File: config.mk
export PLATFORM = ihp-sg13g2
export DESIGN_NAME = dram_cmd_scheduler
export DESIGN_NICKNAME = d
export VERILOG_FILES = /design/src/rtl/dram_cmd_scheduler.sv
export SDC_FILE = /design/constraint.sdc
export NUM_CORES = 1
export LEC_CHECK = 0
export BUFFER_PORTS_ARGS = -buffer_cell sg13g2_buf_4
export CORE_ASPECT_RATIO = 0.8
export CORE_MARGIN = 18
export CORE_UTILIZATION = 40
export CTS_BUF_LIST = sg13g2_buf_8
export DETAILED_ROUTE_END_ITERATION = 6
export GPL_TIMING_DRIVEN = 0
export PLACE_DENSITY = 0.67
export SETUP_SLACK_MARGIN = 0.05
export SLEW_MARGIN = 15
export SYNTH_ARGS = -nofsm -noshare
export SYNTH_HDL_FRONTEND = slang
export SYNTH_SLANG_ARGS = --single-unit
File: constraint.sdc
create_clock -name clk -period 1.4 [get_ports clk]
set_input_delay 0.14 -clock clk [delete_from_list [all_inputs] [get_ports clk]]
set_output_delay 0.14 -clock clk [all_outputs]
set_load 0.005 [all_outputs]
File: src/rtl/dram_cmd_scheduler.sv
// dram_cmd_scheduler: serialises one L2 request at a time into PRE/ACT/RD/WR DRAM commands with an open-page row table
module dram_cmd_scheduler #(
   parameter int ADDR_WIDTH   = 13,
   parameter int NUM_OF_BANKS = 8,
   parameter int NUM_OF_ROWS  = 128,
   parameter int NUM_OF_COLS  = 8,
   parameter int T_RP         = 2,
   parameter int T_RCD        = 2,
   parameter int T_CL         = 3
) (
   input  logic                            clk,
   input  logic                            rst,
   input  logic                            req_valid,
   output logic                            req_ready,
   input  logic [ADDR_WIDTH-1:0]           req_addr,
   input  logic                            req_write,
   output logic [2:0]                      cmd,
   output logic [$clog2(NUM_OF_BANKS)-1:0] cmd_bank,
   output logic [$clog2(NUM_OF_ROWS)-1:0]  cmd_row,
   output logic [$clog2(NUM_OF_COLS)-1:0]  cmd_col,
   output logic                            resp_valid,
   output logic                            resp_write,
   output logic                            row_hit
);
   localparam int BW   = $clog2(NUM_OF_BANKS);
   localparam int RW   = $clog2(NUM_OF_ROWS);
   localparam int CW   = $clog2(NUM_OF_COLS);
   localparam int TMAX = T_RP > T_RCD ? (T_RP > T_CL ? T_RP : T_CL) : (T_RCD > T_CL ? T_RCD : T_CL);
   localparam int NW   = $clog2(TMAX + 1);
   localparam logic [NW-1:0] RP_L  = NW'(T_RP - 1);
   localparam logic [NW-1:0] RCD_L = NW'(T_RCD - 1);
   localparam logic [NW-1:0] CL_L  = NW'(T_CL - 1);
   localparam logic [2:0] S_IDLE = 3'd0, S_PRE = 3'd1, S_WAIT_RP = 3'd2, S_ACT = 3'd3,
                          S_WAIT_RCD = 3'd4, S_RDWR = 3'd5, S_WAIT_CL = 3'd6, S_RESP = 3'd7;
   localparam logic [2:0] C_NOP = 3'd0, C_ACT = 3'd1, C_RD = 3'd2, C_WR = 3'd3, C_PRE = 3'd4;

   logic [2:0]              state_q, state_d, cmd_q, cmd_d;
   logic [NW-1:0]           cnt_q, cnt_d;
   logic [NUM_OF_BANKS-1:0] open_valid_q;
   logic [RW-1:0]           open_row_q [NUM_OF_BANKS];
   logic [BW-1:0]           bank_q, bank_d, in_bank;
   logic [RW-1:0]           row_q, row_d, in_row;
   logic [CW-1:0]           col_q, col_d;
   logic                    wr_q, wr_d, ready_q, resp_q, resp_wr_q, hit_q;
   logic                    accept, hit, done;

   assign in_bank = req_addr[ADDR_WIDTH-1 -: BW];
   assign in_row  = req_addr[ADDR_WIDTH-BW-1 -: RW];
   assign accept  = req_valid && ready_q;
   assign hit     = open_valid_q[in_bank] && open_row_q[in_bank] == in_row;
   assign done    = cnt_q == NW'(1);
   assign bank_d  = accept ? in_bank : bank_q;
   assign row_d   = accept ? in_row : row_q;
   assign col_d   = accept ? req_addr[CW-1:0] : col_q;
   assign wr_d    = accept ? req_write : wr_q;

   // Next-state and wait-counter logic; counters load one below the delay since the command cycle itself counts
   always_comb begin
      state_d = state_q;
      cnt_d   = cnt_q;
      case (state_q)
         S_IDLE:     if (accept) state_d = hit ? S_RDWR : open_valid_q[in_bank] ? S_PRE : S_ACT;
         S_PRE:      begin state_d = T_RP == 1 ? S_ACT : S_WAIT_RP; cnt_d = RP_L; end
         S_WAIT_RP:  begin state_d = done ? S_ACT : S_WAIT_RP; cnt_d = cnt_q - NW'(1); end
         S_ACT:      begin state_d = T_RCD == 1 ? S_RDWR : S_WAIT_RCD; cnt_d = RCD_L; end
         S_WAIT_RCD: begin state_d = done ? S_RDWR : S_WAIT_RCD; cnt_d = cnt_q - NW'(1); end
         S_RDWR:     begin state_d = !wr_q && T_CL > 1 ? S_WAIT_CL : S_RESP; cnt_d = CL_L; end
         S_WAIT_CL:  begin state_d = done ? S_RESP : S_WAIT_CL; cnt_d = cnt_q - NW'(1); end
         default:    state_d = S_IDLE;
      endcase
   end

   // Command encoding from the upcoming state so cmd leaves a register aligned with that state
   always_comb cmd_d = state_d == S_ACT ? C_ACT : state_d == S_PRE ? C_PRE :
                       state_d == S_RDWR ? (wr_d ? C_WR : C_RD) : C_NOP;

   // Control state, latched request fields and registered outputs
   always_ff @(posedge clk or posedge rst) begin
      if (rst) begin
         state_q   <= S_IDLE;
         cnt_q     <= '0;
         cmd_q     <= C_NOP;
         bank_q    <= '0;
         row_q     <= '0;
         col_q     <= '0;
         wr_q      <= 1'b0;
         ready_q   <= 1'b0;
         resp_q    <= 1'b0;
         resp_wr_q <= 1'b0;
         hit_q     <= 1'b0;
      end else begin
         state_q   <= state_d;
         cnt_q     <= cnt_d;
         cmd_q     <= cmd_d;
         bank_q    <= bank_d;
         row_q     <= row_d;
         col_q     <= col_d;
         wr_q      <= wr_d;
         ready_q   <= state_d == S_IDLE;
         resp_q    <= state_d == S_RESP;
         resp_wr_q <= state_d == S_RESP && wr_q;
         hit_q     <= accept && hit;
      end
   end

   // Open-row valid bits: set when ACT issues, cleared when PRE issues
   always_ff @(posedge clk or posedge rst) begin
      if (rst) open_valid_q <= '0;
      else if (state_d == S_ACT) open_valid_q[bank_d] <= 1'b1;
      else if (state_d == S_PRE) open_valid_q[bank_d] <= 1'b0;
   end

   // Open-row numbers are only consulted when the matching valid bit is set, so they need no reset
   always_ff @(posedge clk) begin
      if (state_d == S_ACT) open_row_q[bank_d] <= row_d;
   end

   assign req_ready  = ready_q;
   assign cmd        = cmd_q;
   assign cmd_bank   = bank_q;
   assign cmd_row    = row_q;
   assign cmd_col    = col_q;
   assign resp_valid = resp_q;
   assign resp_write = resp_wr_q;
   assign row_hit    = hit_q;
endmodule

==> results.yml, run 1 <==
run_status:
  status: "complete, but fails checks"
  violations: "max-fanout violations, negative setup slack"
cts:
  cts.path.max_buffers: 2
  cts_tree: "built"
  clk_latency_ps: 230
  cts_root_buffer: "buf_8"
  clkSinkCount: 90
  cts_made_buffers: 17
  path_clk_slew_ps: 30
  htreeDepth: 4
routing:
  drtPass1Iterations: 4
  viasPerCell: 5.99
  routed_wl_mm: 15.9
  wl_metal2_mm: 7.72
  drc: 0
  ant_nets: 0
  routedWlPerCell_microns: 31.1
  dr.first_iter.drc_count: 217
  wl_metal3_mm: 7.72
  routed-wl-metal4_microns: 432
  vias: 3053
sta:
  tns_ps: -4510
  max_freq_mhz: 635
  maxSlewViolCount: 0
  drv_fanout: 1
  rsz0062_at_grt: "yes"
  worst_slack_ps: -174
  finalSetupViolCount: 67
  worst_slew_pin_slew_ps: 234
  period_share_pct: 112
  whs_ps: 104
  clock-skew-final_ps: 3.64
  slew_headroom_pct: 90.7
  finalHoldViolations: 0
  fin_crit_ps: 1570
pwr:
  cellPowerDensity_mw_per_mm2: 951
  power_w: 0.0100
  ir_drop_mv: 8.85
  leakage_nw: 615
global_route:
  gr-total-overflow: 0
  globalRouteTotalUtil_pct: 6.93
  grt_max_degree: 17
  antenna_found_initial: 0
  grt_pass1_vias: 3256
  grt_pass1_wl_mm: 23.5
synth:
  synth_common_cells: "dfrbpq_1 (90), mux2_1 (88), mux4_1 (15), o21ai_1 (15)"
  synth-seq-cells: 90
  synth_cells: 303
  ys.warnings.count: 1
  synth_ff_type: "dfrbpq_1"
  avgSynthCellArea_sq_um: 26.0
  synth.top_cells.by_area: "dfrbpq_1 (56%), mux2_1 (20%), mux4_1 (7.3%), buf_16 (1.7%), o21ai_1 (1.7%)"
  synth-seq-area-share_pct: 56.0
  synth_most_common_cell: "dfrbpq_1"
  synth.largest_area_cell: "dfrbpq_1"
  yosysTopAreaCellShare_pct: 56.0
  yosysUniqueCellTypes: 34
  synth_area_sq_mm: 0.00787
place:
  dp_slack_ps: -1080
  port_buffers: 35
  gp_congestion: 0.466
  hpwl_mm: 10.2
critical_path:
  required_ps: 1510
  crit_buf_inv: 7
  crit_chain: "buf_16 > buf_16 > buf_16 > buf_16 > mux2_1 > mux4_1 > xnor2_1 > nand4_1 > buf_4 > buf_16 > buf_8 > o21ai_1 > a21o_1"
  worstPathArrival_ps: 1690
  end_kind: "flip-flop"
  critical-path-slowest-cell: "nand4_1"
  worstSetupPathType: "input pin to flip-flop"
  path_max_fanout: 7
  cpLargestDelayFamily: "buffers and inverters"
  start_kind: "input pin"
  cp_common_cell: "buf_16"
  crit_path_max_incr_delay_ps: 220
die:
  dieHeight_microns: 161
  tap_cells: 0
  core-area_sq_mm: 0.0189
  fp.dieArea_sq_mm: 0.0311
  die_w_microns: 193
  start_util_pct: 41.6
  ios: 37
  fp-row-count: 32
finish:
  nNetsFinal: 523
  final_core_util_pct: 55.8
  drive_above_1_share_pct: 26.5
  synthToLayoutAreaGrowth_pct: 34.3
  insertedDiodeCount: 0
worst_hold_path:
  hold_path_class: "input pin to flip-flop"
run:
  cap_viol_max_count: 0
==> power breakdown <==
| part | total (W) | switching [W] | internal (W) |
|---|---|---|---|
| logic | 0.00332 | 0.00135 | 0.00196 |
| registers | 0.00518 | 0.000341 | 0.00484 |
| clock network | 0.00155 | 0.000655 | 0.000897 |
==> metrics by stage <==
stage / std cells / cell area (sq um)
2_1_floorplan: 358 / 8270
3_3_place_gp: 393 / 8770
3_5_place_dp: 417 / 8950
4_1_cts: 490 / 10200
5_1_grt: 510 / 10600
6_report: 510 / 10600
==> flip-flops by register name, summed over array words and instances (netlist names) <==
| name | cells |
|---|---|
| cmd | 3 |
| cmd_bank | 3 |
| cmd_col | 3 |
| cmd_row | 7 |
| cnt_q | 2 |
| open_row_q | 56 |
| open_valid_q | 8 |
| req_ready | 1 |
| resp_valid | 1 |
| resp_write | 1 |
| row_hit | 1 |
| state_q | 3 |
| wr_q | 1 |
==> worst paths after layout <==
path / startpoint / to / slack (ps) / cells past startpoint
min in group asynchronous: rst / cmd_row[3]$_DFF_PP0_ / 390 / 3
max: req_addr[12] / open_valid_q[0]$_DFFE_PP0P_ / -170 / 13
min reg2reg: wr_q$_DFF_PP0_ / resp_write$_DFF_PP0_ / 290 / 1
max reg2reg: open_row_q[7][3]$_DFFE_PP_ / open_valid_q[0]$_DFFE_PP0P_ / -160 / 9
max in group asynchronous: rst / cnt_q[1]$_DFFE_PP0P_ / 490 / 5
min: req_addr[1] / cmd_col[1]$_DFFE_PP0P_ / 100 / 2
==> logic make-up after synthesis <==
logic type / synth area share, %
AOI/OAI and AO/OA: 2.79
xor gates and xnor gates: 1.48
buffers and inverters: 5.12
DFF: 56.0
muxes: 27.6
other: 0.0923
and+or+nand+nor: 6.92
==> layout by cell type (no fill, tap or decap), types with 3 or more instances in the layout <==
cell,instances
mux2_1,85
dfrbpq_1,84
buf_1,65
tiehi,56
buf_4,40
buf_8,39
o21ai_1,15
mux4_1,15
buf_2,13
inv_1,11
buf_16,10
xnor2_1,8
nand2_2,7
nor3_2,7
dfrbpq_2,6
nand2_1,4
nand3b_1,4
nand2b_1,4
and2_1,4
mux2_2,3
nand4_1,3
and4_1,3
a21o_1,3
==> per-layer routing <==
metal   global-route usage [%]  share of wire, %
Metal4                  0.0710               2.7
Metal3                    12.3                49
Metal5                       0                 0
Metal2                    15.7                49
==> what timing repair did <==
action,CTS,global route
resized for setup,55,26
pin swaps,33,31
hold buffers,0,0
setup endpoints to repair,74,73
setup buffers,54,23
==> cell type report <==
| type | instances | area, sq um |
|---|---|---|
| clock buffer | 17 | 401 |
| buffer | 21 | 381 |
| fill | 944 | 8360 |
| multi-input combinational | 184 | 3110 |
| inverter | 7 | 52.6 |
| tie | 56 | 406 |
| sequential | 90 | 4420 |
| clock inverter | 6 | 32.7 |
| timing repair buffer | 129 | 1760 |
Note: power is estimated with default switching activity, not from simulation.
==> inputs of run 2 (changes only) <==
--- a/config.mk
+++ b/config.mk
@@ -5,6 +5,7 @@
 export SDC_FILE = /design/constraint.sdc
 export NUM_CORES = 1
 export LEC_CHECK = 0
+export ABC_AREA = 1
 export BUFFER_PORTS_ARGS = -buffer_cell sg13g2_buf_4
 export CORE_ASPECT_RATIO = 0.8
 export CORE_MARGIN = 18
@@ -12,7 +13,7 @@
 export CTS_BUF_LIST = sg13g2_buf_8
 export DETAILED_ROUTE_END_ITERATION = 6
 export GPL_TIMING_DRIVEN = 0
-export PLACE_DENSITY = 0.67
+export PLACE_DENSITY = 0.66
 export SETUP_SLACK_MARGIN = 0.05
 export SLEW_MARGIN = 15
 export SYNTH_ARGS = -nofsm -noshare
==> constraint.sdc (replaced) <==
create_clock -name clk -period 1.4 [get_ports clk]
set_input_delay 0.07 -clock clk [delete_from_list [all_inputs] [get_ports clk]]
set_output_delay 0.07 -clock clk [all_outputs]
set_load 0.005 [all_outputs]
==> run 2 against run 1 <==
The run still ends with max-fanout violations, negative setup slack unresolved. Core utilization is 3.0 points lower. Clock skew is 2.9 ps higher. Count of clock-buffer cells in the layout stayed put. Critical endpoint is now open_row_q[5][0]$_DFFE_PP_. Largest cell class unchanged. Largest power group unchanged.
==> results.yml, run 2 <==
global_route:
  grt_max_degree: 17
  globalRouteTotalUtil_pct: 8.56
  grt_pass1_vias: 4623
  grtUsagemetal2_pct: 20.6
  grtUsagemetal3_pct: 14.0
  antenna_found_initial: 0
  gr-total-overflow: 0
  top_usage_layer: "Metal2"
  use_metal4_pct: 0.608
  grt_pass1_wl_mm: 33.0
critical_path:
  worstSetupPathType: "flip-flop to flip-flop"
  r2r_start: "open_row_q[3][3]$_DFFE_PP_"
  r2r_end: "open_row_q[5][0]$_DFFE_PP_"
  crit_end: "open_row_q[5][0]$_DFFE_PP_"
  cp_common_cell: "nand3_1"
  critical-path-slowest-cell: "nand3_1"
  crit_path_max_incr_delay_ps: 210
  path_max_fanout: 8
  crit_chain: "inv_2 > a21oi_2 > o21ai_1 > nand3_1 > nand2_2 > xnor2_1 > nor3_2 > nand2_2 > nand3_1 > buf_8 > buf_16 > nor2b_2 > buf_1 > buf_2 > buf_8 > buf_16 > nand3_1 > nand2_1"
  start_kind: "flip-flop"
  worstRegToRegCells: 18
  rrSetupSlack_ps: -420
  cpLargestDelayFamily: "simple AND/OR/NAND/NOR gates"
  worstPathArrival_ps: 1940
  crit_buf_inv: 7
  cp.depth: 18
  crit_path_start: "open_row_q[3][3]$_DFFE_PP_"
  required_ps: 1520
  end_kind: "flip-flop"
pwr:
  ir_drop_mv: 11.3
  cellPowerDensity_mw_per_mm2: 906
  leakage_nw: 736
  power_w: 0.0106
cts:
  htreeDepth: 4
  clk_latency_ps: 240
  clkSinkCount: 90
  cts_made_buffers: 17
  cts.path.max_buffers: 2
  cts_root_buffer: "buf_8"
  cts_tree: "built"
  path_clk_slew_ps: 40
finish:
  multi_input_area_sq_mm: 0.00370
  synthToLayoutAreaGrowth_pct: 30.6
  largest_reg_flops: 56
  nNetsFinal: 808
  final_common_cell: "nand2_1"
  top_register: "open_row_q"
  insertedDiodeCount: 0
  layout_common_cells: "nand2_1 (166), nand3_1 (95), dfrbpq_1 (84), tiehi (56), inv_1 (51)"
  fillCellCount: 1243
  drive_above_1_share_pct: 23.3
  regArea_sq_mm: 0.00442
  instances_no_fill: 795
routing:
  viasPerCell: 5.70
  drtPass1Iterations: 5
  routedWlPerCell_microns: 27.0
  routed-wl-metal4_mm: 1.08
  drc: 0
  routed_wl_mm: 21.5
  wl_metal3_mm: 9.70
  ant_nets: 0
  wl_metal2_mm: 10.7
  dr.first_iter.drc_count: 266
  vias: 4532
synth:
  synthSimpleGateAreaFrac_pct: 33.4
  synth_most_common_cell: "nand2_1"
  synth_area_sq_mm: 0.00892
  synth_comb_area_leader: "simple AND/OR/NAND/NOR gates"
  synth_compound_area_share_pct: 4.25
  avgSynthCellArea_sq_um: 14.7
  yosysTopAreaCellShare_pct: 49.4
  synth_common_cells: "nand2_1 (189), nand3_1 (95), dfrbpq_1 (90)"
  synth_ff_type: "dfrbpq_1"
  synth-seq-area-share_pct: 49.4
  ys.warnings.count: 1
  synth.top_cells.by_area: "dfrbpq_1 (49%), nand2_1 (15%), nand3_1 (9.7%), inv_1 (3.2%), nor2_1 (3.1%)"
  yosysUniqueCellTypes: 30
  synth.largest_area_cell: "dfrbpq_1"
  muxShareOfSynthArea_pct: 1.22
  synth_cells: 606
  synth-xor-area-share_pct: 0.326
  synth-seq-cells: 90
sta:
  drv_fanout: 1
  period_share_pct: 130
  fin_crit_ps: 1820
  whs_ps: 47.1
  slew_headroom_pct: 89.4
  finalHoldViolations: 0
  maxSlewViolCount: 0
  rsz0062_at_grt: "yes"
  worst_slack_ps: -417
  max_freq_mhz: 550
  finalSetupViolCount: 66
  worst_slew_pin_slew_ps: 266
  clock-skew-final_ps: 6.50
die:
  ios: 37
  core-area_sq_mm: 0.0220
  fp.dieArea_sq_mm: 0.0344
  tap_cells: 0
  start_util_pct: 40.5
  fp-row-count: 35
  dieHeight_microns: 170
  die_w_microns: 203
place:
  dpl.cell_count: 736
  gp_congestion: 0.455
  port_buffers: 34
  hpwl_mm: 15.7
  dp_slack_ps: -1730
run_status:
  status: "complete, but fails checks"
  violations: "max-fanout violations, negative setup slack"
worst_hold_path:
  hold_depth: 2
  hold_path_class: "input pin to flip-flop"
run:
  cap_viol_max_count: 0
[run 2: cell types whose count changed after synthesis, sizes merged, moves of 7 or more]
cell / delta
mux2: -82
o21ai: +7
nand2: +179
inv: +49
nand2b: +19
nor2b: +11
buf: +17
nor2: +35
a21oi: +15
mux4: -15
nand3: +94
[run 2: area by class of cell]
| class | count | share of cell area, % |
|---|---|---|
| Timing Repair Buffer | 111 | 13.4 |
| Clock inverter | 6 | 0.280 |
| Inverter | 56 | 2.91 |
| Sequential cell | 90 | 38.0 |
| Tie cell | 56 | 3.49 |
| Clock buffer | 17 | 3.44 |
| Buffer | 38 | 6.73 |
| Multi-Input combinational cell | 421 | 31.7 |
[run 2: worst min path at each step]
stage | from | end
final | req_addr[2] | cmd_col[2]$_DFFE_PP0P_
after CTS | req_addr[0] | cmd_col[0]$_DFFE_PP0P_
after detailed placement | req_addr[0] | cmd_col[0]$_DFFE_PP0P_
after global routing | req_addr[2] | cmd_col[2]$_DFFE_PP0P_
after floorplan | req_write | wr_q$_DFF_PP0_
after global placement | req_addr[0] | cmd_col[0]$_DFFE_PP0P_
[run 2: per-stage QoR]
step | area (sq um) | TNS [ps] | util (%)
3_3_place_gp | 9880 | -22090 | 44.8
2_1_floorplan | 9380 | 0 | -
3_5_place_dp | 10200 | -92540 | 46.2
6_report | 11600 | -22690 | 52.8
5_1_grt | 11600 | -30890 | 52.8
4_1_cts | 11400 | -22220 | 51.9
[run 2: worst register-to-register path, stage by stage (launching register included)]
cell,delay (ps)
dfrbpq_2,190
inv_2,30
a21oi_2,50
o21ai_1,50
nand3_1,210
nand2_2,80
xnor2_1,130
nor3_2,70
nand2_2,40
nand3_1,120
buf_8,110
buf_16,70
nor2b_2,80
buf_1,90
buf_2,80
buf_8,80
buf_16,70
nand3_1,90
nand2_1,50
[run 2: report_power, final]
| part | internal, W | switching (W) |
|---|---|---|
| registers | 0.00483 | 0.000325 |
| logic | 0.00190 | 0.00191 |
| clock network | 0.000897 | 0.000690 |
[run 2: cell families (layout without fill, tap and decap cells)]
| logic type | after synthesis | count (layout) |
|---|---|---|
| xor+xnor | 2 | 2 |
| simple gates | 372 | 372 |
| compound gates | 41 | 41 |
| buf+inv | 94 | 228 |
| flops | 90 | 90 |
| mux | 6 | 6 |
| other cells | 1 | 56 |
[run 2: metal layers]
layer | part of all wire [%] | vias up
Metal4 | 5.0 | 2
Metal5 | 0 | -
Metal1 | - | 2309
Metal3 | 45 | 160
Metal2 | 50 | 2061
[run 2: what timing repair did]
action / CTS / global route
gates resized for setup: 94 / 42
setup buffers: 36 / 7
setup endpoints to repair: 77 / 69
pin swaps: 28 / 28
hold buffers: 0 / 3
endpoints found under the hold margin: 0 / 3
==> inputs of run 3 (changes only) <==
--- a/config.mk
+++ b/config.mk
@@ -5,15 +5,13 @@
 export SDC_FILE = /design/constraint.sdc
 export NUM_CORES = 1
 export LEC_CHECK = 0
-export ABC_AREA = 1
 export BUFFER_PORTS_ARGS = -buffer_cell sg13g2_buf_4
 export CORE_ASPECT_RATIO = 0.8
-export CORE_MARGIN = 18
+export CORE_MARGIN = 20
 export CORE_UTILIZATION = 40
 export CTS_BUF_LIST = sg13g2_buf_8
 export DETAILED_ROUTE_END_ITERATION = 6
 export GPL_TIMING_DRIVEN = 0
-export PLACE_DENSITY = 0.66
 export SETUP_SLACK_MARGIN = 0.05
 export SLEW_MARGIN = 15
 export SYNTH_ARGS = -nofsm -noshare
==> run 3 against run 2 <==
The run still ends with max-fanout violations, negative setup slack unresolved. Routed wire length is 28% lower. Critical endpoint is now open_row_q[1][3]$_DFFE_PP_. Die area down 5.4%. Critical path type unchanged. Sequential power barely moved. Critical path depth shrank 8. Combinational power down 16%. Non-clock buffer count down 20. Worst setup slack gained 310 ps. Largest power group unchanged. Sequential cell count unchanged. Maximum frequency is 21% higher. Clock power decreased by 3%. Sequential share of layout area rose by 5.2 points. Global-route usage decreased by 2.1 points.
==> results.yml, run 3 (synthesis results as in run 1) <==
finish:
  drive_above_1_share_pct: 24.9
  fillCellCount: 965
  insertedDiodeCount: 0
  final_common_cell: "mux2_1"
  top_register: "open_row_q"
  nNetsFinal: 502
  layout_common_cells: "mux2_1 (88), dfrbpq_1 (85), tiehi (56), buf_1 (54), buf_4 (44)"
  largest_reg_flops: 56
  synthToLayoutAreaGrowth_pct: 30.0
cts:
  cts_root_buffer: "buf_8"
  htreeDepth: 4
  cts_made_buffers: 17
  clkSinkCount: 90
  clk_latency_ps: 230
  cts_tree: "built"
  path_clk_slew_ps: 30
  cts.path.max_buffers: 2
sta:
  period_share_pct: 108
  rsz0062_at_grt: "yes"
  max_freq_mhz: 664
  slew_headroom_pct: 90.0
  fin_crit_ps: 1510
  worst_slack_ps: -106
  drv_fanout: 1
  finalSetupViolCount: 57
  finalHoldViolations: 0
  clock-skew-final_ps: 4.13
  maxSlewViolCount: 0
  worst_slew_pin_slew_ps: 251
  whs_ps: 33.5
place:
  port_buffers: 35
  dp_slack_ps: -1020
  hpwl_mm: 10.3
  gp_congestion: 0.503
die:
  tap_cells: 0
  start_util_pct: 41.6
  dieHeight_microns: 165
  fp-row-count: 32
  fp.dieArea_sq_mm: 0.0326
  die_w_microns: 197
  core-area_sq_mm: 0.0189
  ios: 37
worst_hold_path:
  hold_depth: 2
  hold_start: "req_addr[0]"
  hold_path_class: "input pin to flip-flop"
  hold_end: "cmd_col[0]$_DFFE_PP0P_"
routing:
  vias: 2977
  viasPerCell: 6.09
  routed_wl_mm: 15.4
  drc: 0
  dr.first_iter.drc_count: 152
  drtPass1Iterations: 4
  routedWlPerCell_microns: 31.5
  ant_nets: 0
global_route:
  grt_pass1_wl_mm: 22.9
  antenna_found_initial: 0
  globalRouteTotalUtil_pct: 6.50
  gr-total-overflow: 0
  grt_pass1_vias: 3125
  grt_max_degree: 17
critical_path:
  worstRegToRegCells: 10
  end_kind: "flip-flop"
  rrSetupSlack_ps: -110
  r2r_end: "open_row_q[1][3]$_DFFE_PP_"
  worstPathArrival_ps: 1620
  worstSetupPathType: "flip-flop to flip-flop"
  required_ps: 1510
  crit_path_start: "state_q[2]$_DFF_PP0_"
  start_kind: "flip-flop"
  r2r_start: "state_q[2]$_DFF_PP0_"
  path_max_fanout: 7
run_status:
  status: "complete, but fails checks"
  violations: "max-fanout violations, negative setup slack"
pwr:
  power_w: 0.00992
  leakage_nw: 628
  cellPowerDensity_mw_per_mm2: 970
  ir_drop_mv: 33.5
run:
  cap_viol_max_count: 0
run 3: critical path, stage by stage, from the launching register on:
cell      delay, ps
dfrbpq_1        180
buf_8            80
nand3b_1        120
o21ai_1         110
a22oi_1         130
buf_4           120
buf_8            80
nor4_2          210
nand2_2         100
buf_8           110
mux2_1          140
run 3: layout make-up:
cell class                      count  area [sq um]  share of cell area (%)
Sequential cell                    90          4420                    43.2
Multi-Input combinational cell    184          3120                    30.5
Timing Repair Buffer              109          1430                    13.9
Tie cell                           56           406                    3.97
Clock buffer                       17           401                    3.92
Buffer                             20           365                    3.57
Inverter                            7          56.2                   0.550
Clock inverter                      6          32.7                   0.319
run 3: timing repair:
action | 4_1_cts | 5_1_grt
hold buffers | 0 | 0
gates resized for setup | 43 | 27
pin swaps | 33 | 28
setup buffers | 39 | 17
endpoints found under the setup margin | 72 | 69
hold endpoints to repair | 0 | 0
run 3: routing by layer:
layer	global-route usage (%)	wire length (microns)	part of all wire, %
Metal5	0	0	0
Metal4	0.0991	538	3.5
Metal3	11.2	7480	49
Metal2	15.2	7380	48
run 3: through the flow:
stage	cell area (sq um)	cells	utilization, %	setup TNS [ps]
finish	10200	489	54.0	-3700
global placement	8770	393	46.4	-7080
floorplan	8270	358	-	0
detailed placement	8940	416	47.2	-41220
CTS	10000	477	52.9	-839
global route	10200	489	54.0	-8570
run 3: worst max path at each step:
stage                                   to  depth (start not counted)
2_1_floorplan   open_row_q[0][0]$_DFFE_PP_                          8
3_3_place_gp   open_valid_q[1]$_DFFE_PP0P_                          9
3_5_place_dp   open_valid_q[1]$_DFFE_PP0P_                         12
4_1_cts        open_valid_q[1]$_DFFE_PP0P_                          8
5_1_grt        open_valid_q[1]$_DFFE_PP0P_                          8
6_report        open_row_q[1][3]$_DFFE_PP_                         10
run 3: power by group:
part           switching [W]  total (W)  internal [W]
clock               0.000648    0.00155      0.000897
combinational        0.00132    0.00321       0.00188
sequential          0.000338    0.00517       0.00484
total                0.00231    0.00992       0.00761
